### config.mk
export PLATFORM = ihp-sg13g2
export DESIGN_NAME = multiplier_flat
export DESIGN_NICKNAME = d
export VERILOG_FILES = /design/src/rtl/multiplier_if.sv /design/src/rtl/multiplier.sv /design/src/flat_wrapper.sv
export SDC_FILE = /design/constraint.sdc
export NUM_CORES = 1
export LEC_CHECK = 0
export BUFFER_PORTS_ARGS = -buffer_cell sg13g2_buf_2
export CAP_MARGIN = 20
export CORE_ASPECT_RATIO = 1.4
export CORE_UTILIZATION = 40
export CTS_BUF_LIST = sg13g2_buf_8
export DETAILED_ROUTE_END_ITERATION = 16
export PLACE_DENSITY = 0.58
export SLEW_MARGIN = 0
export SYNTH_ARGS = -nofsm -noshare
export SYNTH_HDL_FRONTEND = slang
export SYNTH_SLANG_ARGS = --single-unit
### constraint.sdc
create_clock -name clk -period 5.3 [get_ports clk]
set_input_delay 1.06 -clock clk [delete_from_list [all_inputs] [get_ports clk]]
set_output_delay 1.06 -clock clk [all_outputs]
set_load 0.02 [all_outputs]
### src/rtl/multiplier_if.sv
// Request/response bundle for the iterative fixed-point multiplier:
// start pulse in, busy while working, single-cycle valid with the result.
interface multiplier_if #(
    parameter int WIDTH = 10
);
    logic             start;
    logic [WIDTH-1:0] a_in;
    logic [WIDTH-1:0] b_in;
    logic             busy;
    logic             ovf;
    logic             valid;
    logic [WIDTH-1:0] p_out;

    modport master (
        output start, a_in, b_in,
        input  busy, ovf, valid, p_out
    );

    modport slave (
        input  start, a_in, b_in,
        output busy, ovf, valid, p_out
    );
endinterface

### src/rtl/multiplier.sv
// Iterative shift-add multiplier for unsigned Q(WIDTH-FRAC).FRAC operands,
// one multiplier bit per CALC cycle, truncated result with overflow flag.
module multiplier #(
    parameter int WIDTH = 10,
    parameter int FRAC  = 5
) (
    input  logic        clk,
    input  logic        sclr,
    multiplier_if.slave bus
);
    localparam int PW    = 2 * WIDTH;
    localparam int CNT_W = $clog2(WIDTH + 1);

    typedef enum logic [1:0] {
        IDLE,
        CALC,
        DONE
    } state_t;

    state_t            state_q, state_d;
    logic [PW-1:0]     mcand_q, mcand_d;
    logic [PW-1:0]     acc_q, acc_d;
    logic [WIDTH-1:0]  mplier_q, mplier_d;
    logic [CNT_W-1:0]  cnt_q, cnt_d;
    logic [WIDTH-1:0]  p_out_q, p_out_d;
    logic              ovf_q, ovf_d;
    logic              busy_q, busy_d;
    logic              valid_q, valid_d;
    logic [PW-1:0]     acc_add;
    logic              last_bit;
    logic              accept;

    // Select the output window of the exact product; any set bit above it is overflow.
    function automatic logic [WIDTH:0] fmt_product(input logic [PW-1:0] p);
        logic             o;
        logic [WIDTH-1:0] q;
        o = |p[PW-1:WIDTH+FRAC];
        q = p[WIDTH+FRAC-1:FRAC];
        return {o, q};
    endfunction

    assign acc_add  = acc_q + (mplier_q[0] ? mcand_q : '0);
    assign last_bit = (cnt_q == CNT_W'(WIDTH - 1));

    always_comb begin
        state_d  = state_q;
        mcand_d  = mcand_q;
        acc_d    = acc_q;
        mplier_d = mplier_q;
        cnt_d    = cnt_q;
        p_out_d  = p_out_q;
        ovf_d    = ovf_q;
        busy_d   = busy_q;
        valid_d  = 1'b0;
        accept   = 1'b0;

        case (state_q)
            IDLE, DONE: begin
                state_d = IDLE;
                busy_d  = 1'b0;
                accept  = bus.start;
            end
            CALC: begin
                mcand_d  = mcand_q << 1;
                mplier_d = mplier_q >> 1;
                acc_d    = acc_add;
                cnt_d    = cnt_q + CNT_W'(1);
                if (last_bit) begin
                    state_d            = DONE;
                    busy_d             = 1'b0;
                    valid_d            = 1'b1;
                    {ovf_d, p_out_d}   = fmt_product(acc_add);
                end
            end
            default: begin
                state_d = IDLE;
                busy_d  = 1'b0;
            end
        endcase

        // Operands are captured only here, so later input changes cannot leak in.
        if (accept) begin
            state_d  = CALC;
            busy_d   = 1'b1;
            mcand_d  = {{WIDTH{1'b0}}, bus.a_in};
            mplier_d = bus.b_in;
            acc_d    = '0;
            cnt_d    = '0;
        end
    end

    always_ff @(posedge clk) begin
        if (sclr) begin
            state_q  <= IDLE;
            mcand_q  <= '0;
            acc_q    <= '0;
            mplier_q <= '0;
            cnt_q    <= '0;
            p_out_q  <= '0;
            ovf_q    <= 1'b0;
            busy_q   <= 1'b0;
            valid_q  <= 1'b0;
        end else begin
            state_q  <= state_d;
            mcand_q  <= mcand_d;
            acc_q    <= acc_d;
            mplier_q <= mplier_d;
            cnt_q    <= cnt_d;
            p_out_q  <= p_out_d;
            ovf_q    <= ovf_d;
            busy_q   <= busy_d;
            valid_q  <= valid_d;
        end
    end

    assign bus.busy  = busy_q;
    assign bus.valid = valid_q;
    assign bus.p_out = p_out_q;
    assign bus.ovf   = ovf_q;
endmodule

### src/flat_wrapper.sv
// flat-port wrapper written by rule: the top's interface ports become plain ports
module multiplier_flat 
#(
    parameter int WIDTH = 10,
    parameter int FRAC  = 5
)
  (clk, sclr, bus_start, bus_a_in, bus_b_in, bus_busy, bus_ovf, bus_valid, bus_p_out);
  multiplier_if #(.WIDTH(WIDTH)) bus_i ();
  input  logic clk;
  input  logic sclr;
  input wire logic [$bits(bus_i.start)-1:0] bus_start;
  input wire logic [$bits(bus_i.a_in)-1:0] bus_a_in;
  input wire logic [$bits(bus_i.b_in)-1:0] bus_b_in;
  output wire logic [$bits(bus_i.busy)-1:0] bus_busy;
  output wire logic [$bits(bus_i.ovf)-1:0] bus_ovf;
  output wire logic [$bits(bus_i.valid)-1:0] bus_valid;
  output wire logic [$bits(bus_i.p_out)-1:0] bus_p_out;
  assign bus_i.start = bus_start;
  assign bus_i.a_in = bus_a_in;
  assign bus_i.b_in = bus_b_in;
  assign bus_busy = bus_i.busy;
  assign bus_ovf = bus_i.ovf;
  assign bus_valid = bus_i.valid;
  assign bus_p_out = bus_i.p_out;
  multiplier #(.WIDTH(WIDTH), .FRAC(FRAC)) u_core (.clk(clk), .sclr(sclr), .bus(bus_i));
endmodule
==> results of run 1 <==
[final cells by class]
class	instances	area, sq um
clock buffer	17	401.0
clock inverter	12	65.32
fill	1363	11850
inverter	18	97.98
multi-input combinational	501	4750
sequential	68	3331
tie	68	493.5
timing repair buffer	89	709.4
[worst max-delay path: cells and delay by family (launching register included)]
family / cells / cell delay [ns]
buffers and inverters: 5 / 0.88
AND/OR/NAND/NOR: 7 / 0.84
multiplexers: 2 / 0.34
AO/OA/AOI/OAI: 2 / 0.26
flip-flops: 1 / 0.18
[layout by cell type, fill, tap and decap left out]
| cell type | instances |
|---|---|
| nor2_1 | 94 |
| nand2_1 | 89 |
| dfrbpq_1 | 68 |
| tiehi | 68 |
| o21ai_1 | 55 |
| buf_1 | 54 |
| a21oi_1 | 47 |
| buf_2 | 35 |
| nor3_1 | 32 |
| inv_1 | 30 |
| xnor2_1 | 30 |
| nand3_1 | 26 |
| xor2_1 | 21 |
| buf_8 | 17 |
| a22oi_1 | 15 |
| nand4_1 | 15 |
| nor2b_1 | 14 |
| and2_1 | 11 |
| nand2b_1 | 10 |
| and3_1 | 9 |
| a21o_1 | 7 |
| a221oi_1 | 6 |
| or3_1 | 4 |
| nor4_2 | 4 |
| or2_1 | 4 |
| and4_1 | 3 |
| mux2_1 | 2 |
| nor2_2 | 1 |
| a21oi_2 | 1 |
| nor3_2 | 1 |
[kinds of logic after synthesis]
kind of cell,count (synthesis),share of synthesized area
xor+xnor,51,0.08425
other cells,1,0.0008260
compound gates,131,0.1455
simple gates,317,0.3066
mux,2,0.004130
buf+inv,82,0.07950
flops,68,0.3791
[registers in the layout, indices dropped and copies added (netlist names)]
signal / count
u_core.acc_q: 20
u_core.mcand_q: 20
u_core.bus.p_out: 10
u_core.mplier_q: 10
u_core.cnt_q: 4
u_core.state_q: 2
u_core.bus.ovf: 1
u_core.bus.valid: 1
[layer usage]
metal	GRT usage	vias to the layer above	share of wire
Metal2	0.1944	2019	0.57
Metal4	0.002405	0	0.034
Metal1	-	2398	-
Metal5	0	-	0
Metal3	0.09716	91	0.39
[per-stage QoR]
stage,power [uW],hold WS (ns)
floorplan,796.5,0.2860
global placement,818.4,0.2851
detailed placement,820.0,0.2906
CTS,1216,0.2989
global route,1253,0.3095
finish,1208,0.2940
[final timing paths]
| check | from | to | cells after the start |
|---|---|---|---|
| setup / recovery | u_core.mplier_q[0]$_SDFFE_PP0P_ | u_core.acc_q[19]$_SDFFE_PP0P_ | 16 |
| hold / removal | u_core.bus.p_out[2]$_SDFFE_PP0P_ | u_core.bus.p_out[2]$_SDFFE_PP0P_ | 2 |
| setup reg to reg | u_core.mplier_q[0]$_SDFFE_PP0P_ | u_core.acc_q[19]$_SDFFE_PP0P_ | 16 |
| hold reg to reg | u_core.bus.p_out[2]$_SDFFE_PP0P_ | u_core.bus.p_out[2]$_SDFFE_PP0P_ | 2 |
[report_power, final]
part	internal, uW	switching, uW	total, uW
Sequential	715	11.8	727
Combinational	27.4	59.9	87.4
Clock	240	154	394
==> impl_metrics.json, run 1 <==
{
  "outcome": "finished with violations",
  "violations": "max-fanout violations",
  "start_util": 0.4049,
  "dp.cells": 744,
  "cts_hold_buf": 0,
  "netlist_area_sq_um": 8787,
  "hold_viol": 0,
  "drc": 0,
  "wirelength_um": 17180,
  "vdd.ir_drop.worst_mv": 2.854,
  "root_buffer": "buf_8",
  "worst_pin_slew_ns": 0.3872,
  "fmax_mhz": 383.8,
  "dpl_worst_slack_ns": 2.718,
  "yosysSeqAreaShare": 0.3791,
  "routedWlPerCell_um": 22.23,
  "drtPass1Iterations": 4,
  "coreArea_sq_um": 21700,
  "dpl_cell_area_sq_um": 9382,
  "tap_cells": 0,
  "cp.arrival_ns": 2.72,
  "antenna_found_initial": 0,
  "setup_viol": 0,
  "dieArea_sq_um": 33710,
  "crit_path_max_fanout": 8,
  "fin_skew_ns": 0.006633,
  "cts_resized": 0,
  "cts_tree": "built",
  "yosysTopAreaCell": "dfrbpq_1",
  "dr_total_vias": 4508,
  "worst_path_largest_cell_delay_ns": 0.20,
  "path_cells": "buf_1 -> buf_1 -> buf_1 -> buf_1 -> buf_1 -> nand4_1 -> nand3_1 -> and3_1 -> a21oi_2 -> nor4_2 -> nor4_2 -> o21ai_1 -> mux2_1 -> nor3_2 -> nor3_1 -> mux2_1",
  "rsz0062_at_grt": "false",
  "synth_cells": 652,
  "path_class": "reg2reg",
  "wl_metal3_um": 6739,
  "ys_top_cells_by_count": "nor2_1 (94), nand2_1 (89), dfrbpq_1 (68)",
  "chipHeight_um": 210.4,
  "cts_buffers": 17,
  "crit_path_frequent_cell": "buf_1",
  "areaGrowthSynthToFinish_pct": 12.08,
  "grt_usage": 0.07055,
  "finish.utilization": 0.4538,
  "finalMaxSlewViolations": 0,
  "ys_ff_latch": 68,
  "grt_max_degree": 17,
  "drive_above_1_share": 0.07633,
  "min_period_over_period": 0.4916,
  "globalRouteOverflowTotal": 0,
  "rows": 46,
  "drv_fanout": 1,
  "setup_tns_ns": 0,
  "layout.cells.non_filler": 773,
  "dp_hpwl_um": 13580,
  "syn_avg_cell_area_sq_um": 13.48,
  "wl_metal4_um": 587,
  "htree_levels": 4,
  "wl_metal2_um": 9855,
  "required_ns": 5.41,
  "p_leak_uw": 0.7694,
  "synthFlopType": "dfrbpq_1",
  "vias_per_cell": 5.832,
  "ys_top_cells_by_area": "dfrbpq_1 (38%), nor2_1 (7.8%), nand2_1 (7.4%)",
  "synth.distinct_cells": 31,
  "clk_pin_slew_ns": 0.03,
  "post-route-min-period_ns": 2.605,
  "maxCapViolations": 0,
  "powerDensity_nw_per_um2": 122.7,
  "clock_sink_count": 68,
  "gp_congestion": 0.4873,
  "ys_warn_count": 1,
  "clock_latency_ns": 0.23,
  "relSlewSlack": 0.8456,
  "yosysMostFrequentCell": "nor2_1",
  "grt_pass1_vias": 4394,
  "fp.dieW_um": 160.3,
  "setup_ws_ns": 2.695,
  "antenna_cells": 0,
  "grt_pass1_wl_um": 27550,
  "cts_buffer_depth": 2,
  "cp_slowest_cell": "buf_1",
  "yosysTopAreaCellShare": 0.3791,
  "drt-initial-drc-count": 262,
  "cp-start-kind": "flop",
  "nets": 786,
  "cts_setup_buffers": 0,
  "drtAntennaViolNets": 0,
  "final_area_sq_um": 9849,
  "r2r_slack_ns": 2.69,
  "port-buffer-count": 35,
  "hold_path_class": "reg2reg",
  "pin_count": 36,
  "crit_path_end_kind": "flop"
}
(Power assumes the default switching activity.)
==> run 2: changes to the inputs <==
clock period = 2.6 ns   (was 5.3 ns; I/O delays follow)
==> run 2 against run 1 <==
The flow still finishes with violations (max-fanout violations). Setup slack got worse by 2.4 ns. Sequential share of layout area fell by 0.099 points. Die area did not move. Largest cell class unchanged. Total power rose by 110%.
==> impl_metrics.json, run 2 (synthesis gave the netlist of run 1 again) <==
{
  "dp_hpwl_um": 13610,
  "finalMaxSlewViolations": 0,
  "vias_per_cell": 5.821,
  "layout_common_cells": "nor2_1 (94), nand2_1 (89), dfrbpq_1 (68), tiehi (68), buf_1 (58)",
  "root_buffer": "buf_8",
  "clock_latency_ns": 0.23,
  "vdd.ir_drop.worst_mv": 2.476,
  "areaGrowthSynthToFinish_pct": 12.41,
  "coreArea_sq_um": 21700,
  "fmax_mhz": 431.3,
  "nets": 790,
  "cts_buffer_depth": 2,
  "grt_max_degree": 17,
  "hold_path_class": "reg2reg",
  "wirelength_um": 17290,
  "chipHeight_um": 210.4,
  "path_class": "reg2reg",
  "dr_total_vias": 4523,
  "drive_above_1_share": 0.07593,
  "drv_fanout": 1,
  "dp.cells": 748,
  "grt_usage": 0.07084,
  "cp-start-kind": "flop",
  "hold_viol": 0,
  "worst_pin_slew_ns": 0.4256,
  "grt_pass1_wl_um": 27820,
  "grt_pass1_vias": 4498,
  "port-buffer-count": 35,
  "crit_path_end_kind": "flop",
  "antenna_found_initial": 0,
  "routedWlPerCell_um": 22.25,
  "post-route-min-period_ns": 2.318,
  "fp.dieW_um": 160.3,
  "reg_top3": "u_core.acc_q x20, u_core.mcand_q x20",
  "rsz0062_at_grt": "false",
  "cts_resized": 0,
  "drc": 0,
  "cts_tree": "built",
  "layout.cells.non_filler": 777,
  "cp.arrival_ns": 2.43,
  "tap_cells": 0,
  "globalRouteOverflowTotal": 0,
  "start_util": 0.4049,
  "wl_metal2_um": 9941,
  "antenna_cells": 0,
  "cts_buffers": 17,
  "gp_congestion": 0.4875,
  "fin_skew_ns": 0.003055,
  "hold_slack_ns": 0.2921,
  "wl_metal4_um": 520,
  "drtAntennaViolNets": 0,
  "maxCapViolations": 0,
  "rows": 46,
  "cts_hold_buf": 0,
  "required_ns": 2.71,
  "powerDensity_nw_per_um2": 250.9,
  "drt-initial-drc-count": 215,
  "clk_pin_slew_ns": 0.03,
  "dieArea_sq_um": 33710,
  "setup_tns_ns": 0,
  "violations": "max-fanout violations",
  "final_common_cell": "nor2_1",
  "outcome": "finished with violations",
  "p_leak_uw": 0.7611,
  "drtPass1Iterations": 4,
  "min_period_over_period": 0.8917,
  "pin_count": 36,
  "setup_viol": 0,
  "clock_sink_count": 68,
  "wl_metal3_um": 6828,
  "htree_levels": 4,
  "relSlewSlack": 0.8303,
  "crit_path_max_fanout": 8,
  "cts_setup_buffers": 0
}
==> run 2: cell types whose count changed in the layout (fill, tap and decap cells not counted) <==
cell	previous run	this run
buf_1	54	58
==> run 2: final cells by class <==
class                   count  area (sq um)
clock inverters            12         65.32
inverters                  18         97.98
flip-flops and latches     68          3331
fillers                  1385         11820
repair buffers             93         738.5
tie cells                  68         493.5
clock buffers              17         401.0
multi-input cells         501          4750
==> run 2: metal layers <==
metal,global-route usage,part of all wire,vias to the layer above
Metal2,0.1947,0.57,2017
Metal4,0.002940,0.030,0
Metal5,0,0,-
Metal3,0.09757,0.39,106
Metal1,-,-,2400
==> run 2: metrics by stage <==
step	setup slack (ns)	area [sq um]	total power, uW	utilization
detailed placement	0.2981	9411	1675	0.4337
global placement	0.3602	9411	1671	0.4337
floorplan	0.7259	9273	1623	-
global route	0.05393	9878	2564	0.4552
CTS	0.2823	9878	2492	0.4552
finish	0.2817	9878	2479	0.4552
==> run 2: final timing paths <==
| check | from | endpoint | slack (ns) | depth (start not counted) |
|---|---|---|---|---|
| max reg2reg | u_core.mplier_q[0]$_SDFFE_PP0P_ | u_core.acc_q[19]$_SDFFE_PP0P_ | 0.28 | 14 |
| min | u_core.bus.p_out[0]$_SDFFE_PP0P_ | u_core.bus.p_out[0]$_SDFFE_PP0P_ | 0.29 | 2 |
| min reg2reg | u_core.bus.p_out[0]$_SDFFE_PP0P_ | u_core.bus.p_out[0]$_SDFFE_PP0P_ | 0.29 | 2 |
| max | u_core.mplier_q[0]$_SDFFE_PP0P_ | u_core.acc_q[19]$_SDFFE_PP0P_ | 0.28 | 14 |
==> run 2: critical path, cell delays in order, from the launching register on <==
cell	delay (ns)
dfrbpq_1	0.24
buf_1	0.17
buf_1	0.18
buf_1	0.15
o21ai_1	0.07
nand3_1	0.07
o21ai_1	0.06
o21ai_1	0.22
nor3_1	0.11
nor4_2	0.25
o21ai_1	0.16
a21oi_1	0.15
nor3_2	0.07
nor3_1	0.10
mux2_1	0.18
==> run 2: where the power goes <==
part           switching, uW  internal [uW]  total, uW
Sequential              25.4           1460       1480
Clock                    327            489        817
Combinational            122           58.0        180
Total                    474           2000       2480
==> run 3: changes to the inputs <==
--- a/config.mk
+++ b/config.mk
@@ -8,5 +8,5 @@
 export BUFFER_PORTS_ARGS = -buffer_cell sg13g2_buf_2
 export CAP_MARGIN = 20
-export CORE_ASPECT_RATIO = 1.4
+export CORE_ASPECT_RATIO = 1.25
 export CORE_UTILIZATION = 40
 export CTS_BUF_LIST = sg13g2_buf_8
==> constraint.sdc (replaced) <==
create_clock -name clk -period 2.6 [get_ports clk]
set_input_delay 0.52 -clock clk [delete_from_list [all_inputs] [get_ports clk]]
set_output_delay 0.52 -clock clk [all_outputs]
set_load 0.05 [all_outputs]
==> run 3 against run 2 <==
The flow still finishes with violations (max-fanout violations). Final cell count stayed put. Setup slack better by 0.12 ns. Critical path depth is 1 lower. Sequential cell count stayed put. Largest cell class unchanged. Via count is 0.99% lower. Sequential share of layout area hardly changed. Global-route usage is 0.11 points higher. Utilization is 0.53 points higher. Combinational power hardly changed. Register-to-register slack better by 0.12 ns. Clock power is 2% lower.
==> impl_metrics.json, run 3 (synthesis gave the netlist of run 1 again) <==
{
  "cp.arrival_ns": 2.31,
  "pin_count": 36,
  "layout_common_cells": "nor2_1 (94), nand2_1 (89), dfrbpq_1 (68), tiehi (68), buf_1 (57)",
  "clock_sink_count": 68,
  "hold_viol": 0,
  "rsz0062_at_grt": "false",
  "multi_input_area_sq_um": 4750,
  "final_common_cell": "nor2_1",
  "finalMaxSlewViolations": 0,
  "fp.dieW_um": 167.6,
  "drtPass1Iterations": 5,
  "powerDensity_nw_per_um2": 249.0,
  "cts_resized": 0,
  "required_ns": 2.71,
  "wl_metal4_um": 370,
  "worst_pin_slew_ns": 0.3954,
  "path_class": "reg2reg",
  "htree_levels": 4,
  "fin_skew_ns": 0.007603,
  "wirelength_um": 16780,
  "setup_viol": 0,
  "cts_buffers": 17,
  "vias_per_cell": 5.763,
  "wl_metal2_um": 9623,
  "hold_path_class": "reg2reg",
  "rows": 43,
  "drc": 0,
  "setup_ws_ns": 0.3972,
  "crit_path_end_kind": "flop",
  "min_period_over_period": 0.8472,
  "grt_pass1_vias": 4484,
  "drt-initial-drc-count": 231,
  "drive_above_1_share": 0.07722,
  "dpl_cell_area_sq_um": 9413,
  "reg_top3": "u_core.acc_q x20, u_core.mcand_q x20",
  "finish.utilization": 0.4605,
  "relSlewSlack": 0.8423,
  "nets": 790,
  "final_area_sq_um": 9879,
  "post-route-min-period_ns": 2.203,
  "cts_tree": "built",
  "hold_slack_ns": 0.2991,
  "clock_latency_ns": 0.23,
  "tap_cells": 0,
  "vdd.ir_drop.worst_mv": 3.725,
  "globalRouteOverflowTotal": 0,
  "root_buffer": "buf_8",
  "cts_hold_buf": 0,
  "dr_total_vias": 4478,
  "gp_congestion": 0.4831,
  "p_leak_uw": 0.7521,
  "violations": "max-fanout violations",
  "setup_tns_ns": 0,
  "antenna_found_initial": 0,
  "grt_max_degree": 17,
  "chipHeight_um": 200.7,
  "cts_buffer_depth": 2,
  "start_util": 0.4096,
  "coreArea_sq_um": 21460,
  "fillers": 1344,
  "crit_path_max_fanout": 8,
  "maxCapViolations": 0,
  "regArea_sq_um": 3331,
  "cp-start-kind": "flop",
  "dp_hpwl_um": 13350,
  "cts_setup_buffers": 0,
  "clk_pin_slew_ns": 0.03,
  "dpl_worst_slack_ns": 0.4140,
  "wl_metal3_um": 6756,
  "grt_pass1_wl_um": 27730,
  "dieArea_sq_um": 33630,
  "grt_usage": 0.07198,
  "outcome": "finished with violations",
  "areaGrowthSynthToFinish_pct": 12.43,
  "antenna_cells": 0,
  "port-buffer-count": 35,
  "routedWlPerCell_um": 21.60,
  "fmax_mhz": 454.0,
  "drv_fanout": 1,
  "drtAntennaViolNets": 0
}
==> run 3: cell count changes in the layout (fill, tap and decap cells not counted) <==
cell and delta:
buf_2 +1, buf_1 -1
==> run 3: where the power goes <==
group          switching (uW)  internal, uW
Clock                     311           489
Sequential               23.9          1460
Combinational             121          57.3
==> run 3: cell type report <==
class,count,share of cell area
repair buffers,93,0.07493
clock buffers,17,0.04059
tie cells,68,0.04995
clock inverters,12,0.006612
inverters,18,0.009917
multi-input cells,501,0.4808
flip-flops and latches,68,0.3372
==> run 3: through the flow <==
step / instances / total power [uW]
finish: 777 / 2460
detailed placement: 748 / 1671
floorplan: 719 / 1625
global route: 777 / 2561
CTS: 777 / 2484
global placement: 748 / 1668
==> run 3: worst max-delay path, cell delays in order (launching register included) <==
cell,delay [ns]
dfrbpq_1,0.21
buf_1,0.16
buf_1,0.20
o21ai_1,0.08
nand3_1,0.07
o21ai_1,0.08
o21ai_1,0.24
nor3_1,0.11
nor4_2,0.26
o21ai_1,0.16
a21oi_1,0.15
nor3_2,0.07
nor3_1,0.11
mux2_1,0.18
==> run 3: worst paths after layout <==
path | startpoint | slack [ns] | to | depth (start not counted)
max reg2reg | u_core.mplier_q[0]$_SDFFE_PP0P_ | 0.40 | u_core.acc_q[19]$_SDFFE_PP0P_ | 13
max | u_core.mplier_q[0]$_SDFFE_PP0P_ | 0.40 | u_core.acc_q[19]$_SDFFE_PP0P_ | 13
min | u_core.bus.p_out[1]$_SDFFE_PP0P_ | 0.30 | u_core.bus.p_out[1]$_SDFFE_PP0P_ | 2
min reg2reg | u_core.bus.p_out[1]$_SDFFE_PP0P_ | 0.30 | u_core.bus.p_out[1]$_SDFFE_PP0P_ | 2
==> run 3: routing by layer <==
metal	global-route usage	part of all wire
Metal4	0.0005559	0.022
Metal3	0.1047	0.40
Metal5	0	0.0017
Metal2	0.1944	0.57
